### src/rtl/keytx_pkg.sv
// Shared definitions for the keypad sequence transmitter: FSM state encoding,
// the released-bus value, the key-index type and the index-to-line decode.
package keytx_pkg;

  typedef enum logic [1:0] {
    ST_IDLE    = 2'd0,
    ST_PRESS   = 2'd1,
    ST_RELEASE = 2'd2,
    ST_QUIET   = 2'd3
  } state_t;

  localparam logic [3:0] KEY_RELEASED = 4'hF;

  typedef logic [1:0] key_idx_t;

  // Active-low line pattern for one pressed key; exactly one bit is zero.
  function automatic logic [3:0] key_decode(input key_idx_t k);
    return ~(4'b0001 << k);
  endfunction

endpackage

### src/rtl/keytx_timer.sv
// Phase timer: loadable down-counter that stops at zero and flags it.
module keytx_timer #(
  parameter int CNT_W = 4
) (
  input  logic             clk,
  input  logic             reset,
  input  logic             load,
  input  logic [CNT_W-1:0] load_val,
  output logic             zero
);

  logic [CNT_W-1:0] count;

  // Load has priority; otherwise count down and hold at zero.
  always_ff @(posedge clk) begin
    if (reset) begin
      count <= '0;
    end else if (load) begin
      count <= load_val;
    end else if (count != '0) begin
      count <= count - 1'b1;
    end
  end

  assign zero = (count == '0);

endmodule

### src/rtl/key_sequence_tx.sv
// Keypad sequence transmitter: presses a latched sequence of keys on the
// 4-line active-low keypad bus, each held HOLD cycles then released GAP
// cycles, followed by a QUIET window so the receiver returns to idle.
// Optional feature: define KEYTX_ABORT_EN to add an `abort` input that cuts
// the sequence short into the QUIET window.
module key_sequence_tx
  import keytx_pkg::*;
#(
  parameter int N_KEYS = 4,
  parameter int HOLD   = 3,
  parameter int GAP    = 2,
  parameter int QUIET  = 8,
  parameter int CNT_W  = 4
) (
  input  logic                clk,
  input  logic                reset,
  input  logic                start,
`ifdef KEYTX_ABORT_EN
  input  logic                abort,
`endif
  input  logic [2*N_KEYS-1:0] seq,
  output logic [3:0]          x,
  output logic                busy,
  output logic                done
);

  localparam int IDX_W = (N_KEYS > 1) ? $clog2(N_KEYS) : 1;
  localparam logic [IDX_W-1:0] LAST_IDX   = IDX_W'(N_KEYS - 1);
  localparam logic [CNT_W-1:0] HOLD_LD    = CNT_W'(HOLD - 1);
  localparam logic [CNT_W-1:0] GAP_LD     = CNT_W'(GAP - 1);
  localparam logic [CNT_W-1:0] QUIET_LD   = CNT_W'(QUIET - 1);

  if ((HOLD > (2**CNT_W) - 1) || (GAP > (2**CNT_W) - 1) || (QUIET > (2**CNT_W) - 1)) begin : g_cnt_w_check
    $error("key_sequence_tx: CNT_W too small for HOLD/GAP/QUIET");
  end

  state_t              state;
  logic [IDX_W-1:0]    idx;
  logic [2*N_KEYS-1:0] sreg;
  logic [2*N_KEYS-1:0] sreg_nxt;
  logic                tmr_load;
  logic [CNT_W-1:0]    tmr_val;
  logic                tmr_zero;
  logic                abort_req;

`ifdef KEYTX_ABORT_EN
  assign abort_req = abort;
`else
  assign abort_req = 1'b0;
`endif

  // Next key always sits in the low two bits after one shift.
  assign sreg_nxt = sreg >> 2;

  keytx_timer #(
    .CNT_W(CNT_W)
  ) u_timer (
    .clk      (clk),
    .reset    (reset),
    .load     (tmr_load),
    .load_val (tmr_val),
    .zero     (tmr_zero)
  );

  // Timer reload decisions, made on the same edge as the matching state change.
  always_comb begin
    tmr_load = 1'b0;
    tmr_val  = '0;
    case (state)
      ST_IDLE: begin
        if (start) begin
          tmr_load = 1'b1;
          tmr_val  = HOLD_LD;
        end
      end
      ST_PRESS: begin
        if (abort_req) begin
          tmr_load = 1'b1;
          tmr_val  = QUIET_LD;
        end else if (tmr_zero) begin
          tmr_load = 1'b1;
          tmr_val  = GAP_LD;
        end
      end
      ST_RELEASE: begin
        if (abort_req) begin
          tmr_load = 1'b1;
          tmr_val  = QUIET_LD;
        end else if (tmr_zero) begin
          tmr_load = 1'b1;
          tmr_val  = (idx == LAST_IDX) ? QUIET_LD : HOLD_LD;
        end
      end
      default: begin
        tmr_load = 1'b0;
        tmr_val  = '0;
      end
    endcase
  end

  // Sequencer FSM with registered bus, busy and done outputs.
  always_ff @(posedge clk) begin
    if (reset) begin
      state <= ST_IDLE;
      x     <= KEY_RELEASED;
      busy  <= 1'b0;
      done  <= 1'b0;
      idx   <= '0;
    end else begin
      done <= 1'b0;
      case (state)
        ST_IDLE: begin
          if (start) begin
            sreg  <= seq;
            idx   <= '0;
            x     <= key_decode(key_idx_t'(seq[1:0]));
            busy  <= 1'b1;
            state <= ST_PRESS;
          end
        end
        ST_PRESS: begin
          if (abort_req) begin
            x     <= KEY_RELEASED;
            state <= ST_QUIET;
          end else if (tmr_zero) begin
            x     <= KEY_RELEASED;
            state <= ST_RELEASE;
          end
        end
        ST_RELEASE: begin
          if (abort_req) begin
            state <= ST_QUIET;
          end else if (tmr_zero) begin
            if (idx == LAST_IDX) begin
              state <= ST_QUIET;
            end else begin
              idx   <= idx + 1'b1;
              sreg  <= sreg_nxt;
              x     <= key_decode(key_idx_t'(sreg_nxt[1:0]));
              state <= ST_PRESS;
            end
          end
        end
        ST_QUIET: begin
          if (tmr_zero) begin
            busy  <= 1'b0;
            done  <= 1'b1;
            state <= ST_IDLE;
          end
        end
        default: begin
          x     <= KEY_RELEASED;
          busy  <= 1'b0;
          state <= ST_IDLE;
        end
      endcase
    end
  end

endmodule
### config.mk
export PLATFORM = asap7
export DESIGN_NAME = key_sequence_tx
export DESIGN_NICKNAME = d
export VERILOG_FILES = /design/src/rtl/keytx_pkg.sv /design/src/rtl/keytx_timer.sv /design/src/rtl/key_sequence_tx.sv
export SDC_FILE = /design/constraint.sdc
export NUM_CORES = 1
export LEC_CHECK = 0
export BUFFER_PORTS_ARGS = -buffer_cell BUFx2_ASAP7_75t_R
export CAP_MARGIN = 20
export CORE_MARGIN = 1.5
export CORE_UTILIZATION = 29
export CORNER = TC
export CTS_BUF_LIST = BUFx4_ASAP7_75t_R
export CTS_CLUSTER_DIAMETER = 50
export DETAILED_ROUTE_END_ITERATION = 7
export SLEW_MARGIN = 20
export SYNTH_ARGS = -nofsm -noshare
export SYNTH_HDL_FRONTEND = slang
export SYNTH_HIERARCHICAL = 1
export SYNTH_MINIMUM_KEEP_SIZE = 0
export SYNTH_SLANG_ARGS = --single-unit
### constraint.sdc
# times in ps, capacitances in fF
create_clock -name clk -period 370 [get_ports clk]
set_input_delay 37 -clock clk [delete_from_list [all_inputs] [get_ports clk]]
set_output_delay 37 -clock clk [all_outputs]
set_load 0.5 [all_outputs]
==> qor.csv, run 1 <==
metric,value,unit
root_buffer_master,BUFx4_ASAP7_75t_R,
ctsLongestPathBuffers,2,
average_size_of_a_mapped_cell,0.1260,um^2
finalHoldViolations,0,
timing.fmax,3.571,GHz
cpLargestDelayFamily,compound AO/OA/AOI/OAI gates,
grt_setup_unrepaired,false,
detailedPlacementHpwl,229.8,um
yosys_warning_total,33,
wl_per_cell,1.443,um
antenna_cells_inserted,0,
synth_seq_cells,20,
grt_start_max_net_pins,22,
drt_iter0_markers,16,
design.portCount,17,
slowest_stage,DFFHQNx1_ASAP7_75t_R,
core_area,59.19,um^2
cts.hold.buffers_added,0,
number_of_levels_the_h_tree_was_split_into,1,
start_util,30.22,%
power_density,16850,mW/mm^2
worstSetupEndpointType,flip-flop,
cts.sink_count,20,
synth.distinct_cells,29,
number_of_buffers_and_inverters_on_the_critical_path,1,
cts.reportedPaths.clkPinSlew,23,ps
die_area,117.8,um^2
max-slew-margin-rel,67.26,%
outcome,"finished, final reports clean",
timing_worst_setup_path_type,reg2reg,
grtUsageTotal,3.234,%
final_cell_count_no_fill,212,
first_global_vias,1171,
vdd_drop_max,2.586,mV
route.vias.total,1272,
placement_rows,28,
portBuffers,16,
min_period,280.1,ps
wp_data_arrival,323,ps
wire_length_of_the_first_global_routing_pass,516,um
die_h,10.85,um
dp.cells,208,
routed_wirelength,306,um
postCtsSetupRepairBufs,0,
worst-endpoint-required,413,ps
drt.antenna.violating_nets,0,
via_count_normalized_by_instance_count,6.000,
post_cts_resized,0,
setup_total_negative_slack,0,ps
worst_clock_skew,2.113,ps
placed_area,20.14,um^2
layout-area-overhead-vs-synth,14.59,%
cp-start-kind,flip-flop,
gp_congestion,0.4937,
cts-buffers-inserted,3,
nets,168,
worstHoldPathType,in2reg,
crit_fanout,9,
tightestPinTransition,104.8,ps
clk-insertion-delay-late,52,ps
period_share,75.69,%
chipWidth,10.85,um
timing.critical_path.cells,AND4x2 -> INVx5 -> OA21x2 -> OAI21x1 -> OA31x2,
drc_errors,0,
layout_cell_share_with_drive_strength_beyond_1,30.77,%
global_route.overflow_total,0,
synthesized_net_count,153,
final-setup-viol-count,0,
layout_common_cells,"INVx1_ASAP7_75t_R (20), DFFHQNx1_ASAP7_75t_R (20), BUFx2_ASAP7_75t_R (16)",
maxCapViolCount,0,
report.final.slew_viol_count,0,
cts_tree,done,
postLayoutCellArea,20.50,um^2
critical_path.max_stage_delay,74,ps
share_of_the_yosys_chip_area_belonging_to_registers,32.60,%
postSynthCellCount,142,
syn-cell-area,17.89,um^2
detail_route.first_pass.iterations,2,
power.static_leakage,15.30,nW
## final timing paths
| kind | startpoint | endpoint | slack [ps] | cells past startpoint |
|---|---|---|---|---|
| setup reg to reg | u_timer/count[0] | u_timer/count[2] | 90 | 5 |
| setup / recovery | u_timer/count[0] | u_timer/count[2] | 90 | 5 |
| hold / removal | reset | u_timer/count[3] | 16 | 2 |
| hold reg to reg | sreg[5] | sreg[5] | 53 | 1 |
## power by group
| group | leakage [nW] | switching, W | total (W) | internal, W |
|---|---|---|---|---|
| combinational | 10.4 | 0.0000938 | 0.000177 | 0.0000834 |
| clock | 0.409 | 0.0000207 | 0.0000361 | 0.0000155 |
| sequential | 4.49 | 0.0000232 | 0.000132 | 0.000109 |
## kinds of logic after synthesis
group	count (synthesis)	synth area share (%)
AO/OA/AOI/OAI	43	31.13
XOR/XNOR	1	0.8965
buffers and inverters	30	10.02
flip-flops	20	32.60
other	1	0.2445
AND/OR/NAND/NOR	47	25.10
## per-stage QoR
step                power (W)  setup WS (ps)  utilization (%)  hold WS [ps]
global placement    0.0003125          90.32            34.01         53.37
CTS                 0.0003477          90.36            34.63         15.69
finish              0.0003453          89.95            34.63         15.55
global route        0.0003604          80.72            34.63         15.75
floorplan           0.0003012          93.29                -         31.71
detailed placement  0.0003132          85.79            34.01         53.48
## per-layer routing
layer  vias to the layer above  track usage, %  wire length, um
M1                         526               -                -
M2                         688           7.601              137
M3                          46           5.738              141
M4                          12          0.6981               12
M5                           0           1.785               14
M6                           0               0                0
M7                           -               0                0
## final cells by class
class	count	area (um^2)
Inverter	21	0.9769
Tie cell	1	0.04374
Fill cell	318	38.70
Timing Repair Buffer	19	1.429
Clock buffer	3	0.3062
Tap cell	56	1.633
Multi-Input combinational cell	91	10.22
Clock inverter	1	0.05832
Sequential cell	20	5.832
## cells in the mapped netlist, drive strengths merged
library cell  instances  area share, %
AO21                  9            4.4
OR2                   2           0.98
TIELO                 1           0.24
DFFHQN               20             33
XOR2                  1           0.90
OR3                  10            4.9
NOR2                  5            2.4
OAI21                 6            3.9
NAND3                 1           0.90
OR4                   4            2.3
BUF                   9            4.6
AOI21                11            7.2
OA21                  3            1.7
AO211                 4            5.2
AOI211                3            2.9
AO31                  1            1.3
NAND2                 6            2.9
OA31                  1            1.2
INV                  21            5.5
AND2                  5            2.4
AND5                  6            3.9
OA211                 5            3.3
AND4                  3            1.9
AND3                  5            2.4
## state kept, by name (all words and copies together), names as in the netlist
| name | cells |
|---|---|
| busy | 1 |
| sreg | 6 |
| u_timer/count | 4 |
| done | 1 |
| x | 4 |
| state | 2 |
| idx | 2 |
Note: power is estimated with default switching activity, not from simulation.
==> inputs of run 2 (changes only) <==
==> constraint.sdc (replaced) <==
# times in ps, capacitances in fF
create_clock -name clk -period 260 [get_ports clk]
set_input_delay 26 -clock clk [delete_from_list [all_inputs] [get_ports clk]]
set_output_delay 26 -clock clk [all_outputs]
set_load 0.5 [all_outputs]
==> run 2 against run 1 <==
Effect of this change: combinational power up 56%; power up 47%; routed wire length down 0.98%; global-route usage about the same; cell area up 2.8%; die area unchanged; utilization up 0.99 points.
==> qor.csv, run 2 (synthesis gave the netlist of run 1 again) <==
metric,value,unit
grt_start_max_net_pins,20,
postCtsSetupRepairBufs,0,
cts.reportedPaths.clkPinSlew,23,ps
start_util,30.22,%
die_area,117.8,um^2
hold-path-endpoint,sreg[7],
grt_setup_unrepaired,false,
via_count_normalized_by_instance_count,5.729,
tightestPinTransition,74.88,ps
cpLargestDelayFamily,simple AND/OR/NAND/NOR gates,
share_of_total_power_in_sequential_cells,35.6,%
layout-area-overhead-vs-synth,17.85,%
timing.critical_path.cells,AND4x2 -> BUFx3 -> AO31x2 -> AND5x1 -> AO21x1,
cts_tree,done,
design.portCount,17,
comb_power_share,54.4,%
clockPowerShare,10.0,%
power_density,24140,mW/mm^2
final_cell_count_no_fill,218,
die_h,10.85,um
cts.hold.buffers_added,0,
dp.cells,214,
routed_wirelength,303,um
max-slew-margin-rel,76.60,%
antenna_cells_inserted,0,
ctsLongestPathBuffers,2,
first_global_vias,1172,
drt.antenna.violating_nets,0,
number_of_flip_flops_in_the_largest_register,6,
r2r_slack,7,ps
power.static_leakage,16.30,nW
grtUsageTotal,3.222,%
final-setup-viol-count,0,
worst_hold_startpoint,seq[7],
worst-r2r-cell-count,5,
route.vias.total,1249,
placement_rows,28,
layout_common_cells,"INVx1_ASAP7_75t_R (20), DFFHQNx1_ASAP7_75t_R (20), BUFx2_ASAP7_75t_R (16)",
worst_clock_skew,2.463,ps
cts-buffers-inserted,3,
wire_length_of_the_first_global_routing_pass,515,um
cts.sink_count,20,
power.total,0.0005089,W
setup_total_negative_slack,0,ps
gp_congestion,0.5075,
chipWidth,10.85,um
finish.utilization,35.62,%
global_route.overflow_total,0,
power.internal,0.0003102,W
detailedPlacementHpwl,235.5,um
timing_worst_setup_path_type,reg2reg,
critical_path.max_stage_delay,66,ps
nets,174,
layout_cell_share_with_drive_strength_beyond_1,33.33,%
slowest_stage,DFFHQNx1_ASAP7_75t_R,
portBuffers,16,
worstHoldPathCells,3,
number_of_levels_the_h_tree_was_split_into,1,
core_area,59.19,um^2
largest_registers,"sreg x6, u_timer/count x4, x x4",
worst_setup_path_startpoint,u_timer/count[2],
detail_route.first_pass.iterations,2,
regToRegEndpoint,sreg[7],
clk-insertion-delay-late,52,ps
power_switching,0.0001987,W
outcome,"finished, final reports clean",
crit_fanout,8,
period_share,97.19,%
number_of_buffers_and_inverters_on_the_critical_path,1,
finalHoldViolations,0,
wp_data_arrival,294,ps
vdd_drop_max,4.793,mV
wl_per_cell,1.390,um
worstSetupEndpointType,flip-flop,
timing.fmax,3.957,GHz
min_period,252.7,ps
cp-start-kind,flip-flop,
report.final.slew_viol_count,0,
worst-endpoint-required,301,ps
worstHoldPathType,in2reg,
root_buffer_master,BUFx4_ASAP7_75t_R,
drt_iter0_markers,9,
power_switching_share,39.04,%
registers.top_by_ff_count,sreg,
timing.hold.ws,8.958,ps
post_cts_resized,0,
reg2reg_from,u_timer/count[2],
maxCapViolCount,0,
drc_errors,0,
[run 2: changes by cell type in the layout (fill, tap and decap cells not counted)]
cell                previous run  this run
BUFx6f_ASAP7_75t_R             0         1
BUFx3_ASAP7_75t_R              3         8
[run 2: power groups by stage]
stage | Clock [W] | Sequential, W | Combinational [W]
after CTS | 0.0000520 | 0.000181 | 0.000279
after floorplan | 0 | 0.000185 | 0.000245
after detailed placement | 0 | 0.000186 | 0.000278
final | 0.0000507 | 0.000181 | 0.000277
after global placement | 0 | 0.000186 | 0.000278
after global routing | 0.0000536 | 0.000184 | 0.000293
[run 2: per-layer routing]
metal  GRT usage, %  up-vias  part of all wire, %  wire, um
M7                0        -                    0         0
M1                -      538                    -         -
M4            1.828       10                  8.9        27
M6                0        0                    0         0
M5           0.8926        0                  2.6         8
M2            7.358      645                   44       133
M3            5.687       56                   44       133
[run 2: layout make-up]
| cell class | instances | area (um^2) |
|---|---|---|
| Fill cell | 311 | 38.11 |
| Multi-Input combinational cell | 91 | 10.22 |
| Sequential cell | 20 | 5.832 |
| Timing Repair Buffer | 25 | 2.012 |
| Tap cell | 56 | 1.633 |
| Inverter | 21 | 0.9769 |
| Clock buffer | 3 | 0.3062 |
| Clock inverter | 1 | 0.05832 |
| Tie cell | 1 | 0.04374 |
[run 2: worst max path at each step]
stage	endpoint	slack, ps	cells after the start
finish	sreg[7]	7	5
global placement	sreg[6]	6	5
global route	u_timer/count[2]	0.2	5
floorplan	u_timer/count[2]	-4	7
CTS	sreg[7]	8	5
detailed placement	u_timer/count[2]	5	5
[run 2: worst min-delay path: cells and delay by family]
| family | cells | cell delay (ps) |
|---|---|---|
| buf+inv | 1 | 14 |
| simple gates | 1 | 18 |
| compound gates | 1 | 17 |
[run 2: stage by stage]
| stage | worst slack (ps) | area, um^2 |
|---|---|---|
| 2_1_floorplan | -4.178 | 17.90 |
| 3_3_place_gp | 6.485 | 20.72 |
| 3_5_place_dp | 4.766 | 20.72 |
| 4_1_cts | 7.691 | 21.08 |
| 5_1_grt | 0.2121 | 21.08 |
| 6_report | 7.298 | 21.08 |
==> inputs of run 3 (changes only) <==
--- a/config.mk
+++ b/config.mk
@@ -6,13 +6,14 @@
 export NUM_CORES = 1
 export LEC_CHECK = 0
 export BUFFER_PORTS_ARGS = -buffer_cell BUFx2_ASAP7_75t_R
-export CAP_MARGIN = 20
+export CAP_MARGIN = 15
 export CORE_MARGIN = 1.5
 export CORE_UTILIZATION = 29
 export CORNER = TC
 export CTS_BUF_LIST = BUFx4_ASAP7_75t_R
 export CTS_CLUSTER_DIAMETER = 50
 export DETAILED_ROUTE_END_ITERATION = 7
+export PLACE_DENSITY = 0.57
 export SLEW_MARGIN = 20
 export SYNTH_ARGS = -nofsm -noshare
 export SYNTH_HDL_FRONTEND = slang
==> constraint.sdc (replaced) <==
# times in ps, capacitances in fF
create_clock -name clk -period 270 [get_ports clk]
set_input_delay 27 -clock clk [delete_from_list [all_inputs] [get_ports clk]]
set_output_delay 27 -clock clk [all_outputs]
set_load 0.5 [all_outputs]
==> run 3 against run 2 <==
Effect of this change: cell area decreased by 0.42%; sequential share of layout area is 0.12 points higher; combinational power fell by 2%; hold slack lost 2.4 ps; power is 3.2% lower; utilization is 0.15 points lower; register-to-register slack improved by 14 ps; maximum frequency up 1.6%; first-iteration DRC count increased by 78%; routed wire length increased by 6.9%; sequential power down 4%; non-clock buffer count decreased by 1; largest cell class unchanged.
==> qor.csv, run 3 (synthesis gave the netlist of run 1 again) <==
metric,value,unit
outcome,"finished, final reports clean",
grt_setup_unrepaired,false,
root_buffer_master,BUFx4_ASAP7_75t_R,
finalHoldViolations,0,
power_density,23470,mW/mm^2
cts.reportedPaths.clkPinSlew,23,ps
antenna_cells_inserted,0,
timing.critical_path.cells,AND4x2 -> INVx5 -> OA21x2 -> OAI21x1 -> OA31x2,
first_global_vias,1270,
number_of_buffers_and_inverters_on_the_critical_path,1,
worst_clock_skew,2.398,ps
chipWidth,10.85,um
gp_congestion,0.4984,
layout_cell_share_with_drive_strength_beyond_1,32.92,%
cp.depth,5,
postCtsSetupRepairBufs,0,
via_count_normalized_by_instance_count,5.871,
wp_data_arrival,292,ps
detail_route.first_pass.iterations,2,
critical_path.max_stage_delay,61,ps
maxCapViolCount,0,
final-setup-viol-count,0,
number_of_levels_the_h_tree_was_split_into,1,
nets,173,
drt.antenna.violating_nets,0,
cpLargestDelayFamily,compound AO/OA/AOI/OAI gates,
drt_iter0_markers,16,
layout_common_cells,"INVx1_ASAP7_75t_R (20), DFFHQNx1_ASAP7_75t_R (20), BUFx2_ASAP7_75t_R (16)",
detailedPlacementHpwl,254.5,um
drc_errors,0,
crit_fanout,8,
grtUsageTotal,3.466,%
slowest_stage,DFFHQNx1_ASAP7_75t_R,
layout-area-overhead-vs-synth,17.36,%
tightestPinTransition,88.87,ps
design.portCount,17,
vdd_drop_max,5.173,mV
start_util,30.22,%
number_of_flip_flops_in_the_largest_register,6,
power.static_leakage,16.19,nW
cts_tree,done,
cp-start-kind,flip-flop,
worstSetupEndpointType,flip-flop,
max-slew-margin-rel,72.23,%
period_share,92.09,%
global_route.overflow_total,0,
cts.sink_count,20,
timing.hold.ws,6.530,ps
cts.hold.buffers_added,0,
placement_rows,28,
routed_wirelength,324,um
setup_total_negative_slack,0,ps
grt_start_max_net_pins,22,
timing.fmax,4.022,GHz
r2r_slack,21,ps
registers.top_by_ff_count,sreg,
wire_length_of_the_first_global_routing_pass,550,um
wl_per_cell,1.493,um
worst-endpoint-required,313,ps
worstHoldPathCells,2,
route.vias.total,1274,
worst-r2r-cell-count,5,
min_period,248.6,ps
worstHoldPathType,in2reg,
clk-insertion-delay-late,52,ps
report.final.slew_viol_count,0,
core_area,59.19,um^2
die_area,117.8,um^2
cts-buffers-inserted,3,
timing_worst_setup_path_type,reg2reg,
post_cts_resized,0,
largest_registers,"sreg x6, u_timer/count x4, x x4",
die_h,10.85,um
portBuffers,16,
filler_cell_count,309,
ctsLongestPathBuffers,2,
## run 3: cell types whose count changed in the layout (fill, tap and decap cells not counted)
cell	before	now
BUFx3_ASAP7_75t_R	8	7
## run 3: metal layers
| metal | wire length, um | up-vias | track usage [%] |
|---|---|---|---|
| M1 | - | 536 | - |
| M2 | 137 | 688 | 7.440 |
| M3 | 158 | 38 | 6.784 |
| M4 | 11 | 12 | 0.5319 |
| M5 | 17 | 0 | 2.094 |
| M6 | 0 | 0 | 0 |
| M7 | 0 | - | 0 |
## run 3: stage by stage
stage / total power [W] / instances / setup slack [ps] / area [um^2] / utilization [%]
after floorplan: 0.0004139 / 142 / 0.8618 / 17.90 / -
after global placement: 0.0004443 / 213 / 22.37 / 20.63 / 34.85
after detailed placement: 0.0004487 / 213 / 17.74 / 20.63 / 34.85
after CTS: 0.0004952 / 217 / 21.81 / 21.00 / 35.47
after global routing: 0.0005134 / 217 / 15.06 / 21.00 / 35.47
final: 0.0004928 / 217 / 21.36 / 21.00 / 35.47
## run 3: power by group
| part | total (W) | internal [W] | leakage, nW | switching (W) |
|---|---|---|---|---|
| clock | 0.0000488 | 0.0000212 | 0.409 | 0.0000277 |
| combinational | 0.000271 | 0.000129 | 11.3 | 0.000142 |
| sequential | 0.000173 | 0.000149 | 4.49 | 0.0000240 |
## run 3: path summary, 6_finish.rpt
check | to | start
setup / recovery | u_timer/count[2] | u_timer/count[3]
hold reg to reg | sreg[5] | sreg[5]
setup reg to reg | u_timer/count[2] | u_timer/count[3]
hold / removal | u_timer/count[3] | reset
## run 3: area by class of cell
| type | instances | area (um^2) | area share, % |
|---|---|---|---|
| Tie cell | 1 | 0.04374 | 0.2083 |
| Multi-Input combinational cell | 91 | 10.22 | 48.68 |
| Clock inverter | 1 | 0.05832 | 0.2778 |
| Timing Repair Buffer | 24 | 1.925 | 9.167 |
| Tap cell | 56 | 1.633 | 7.778 |
| Sequential cell | 20 | 5.832 | 27.78 |
| Inverter | 21 | 0.9769 | 4.653 |
| Clock buffer | 3 | 0.3062 | 1.458 |
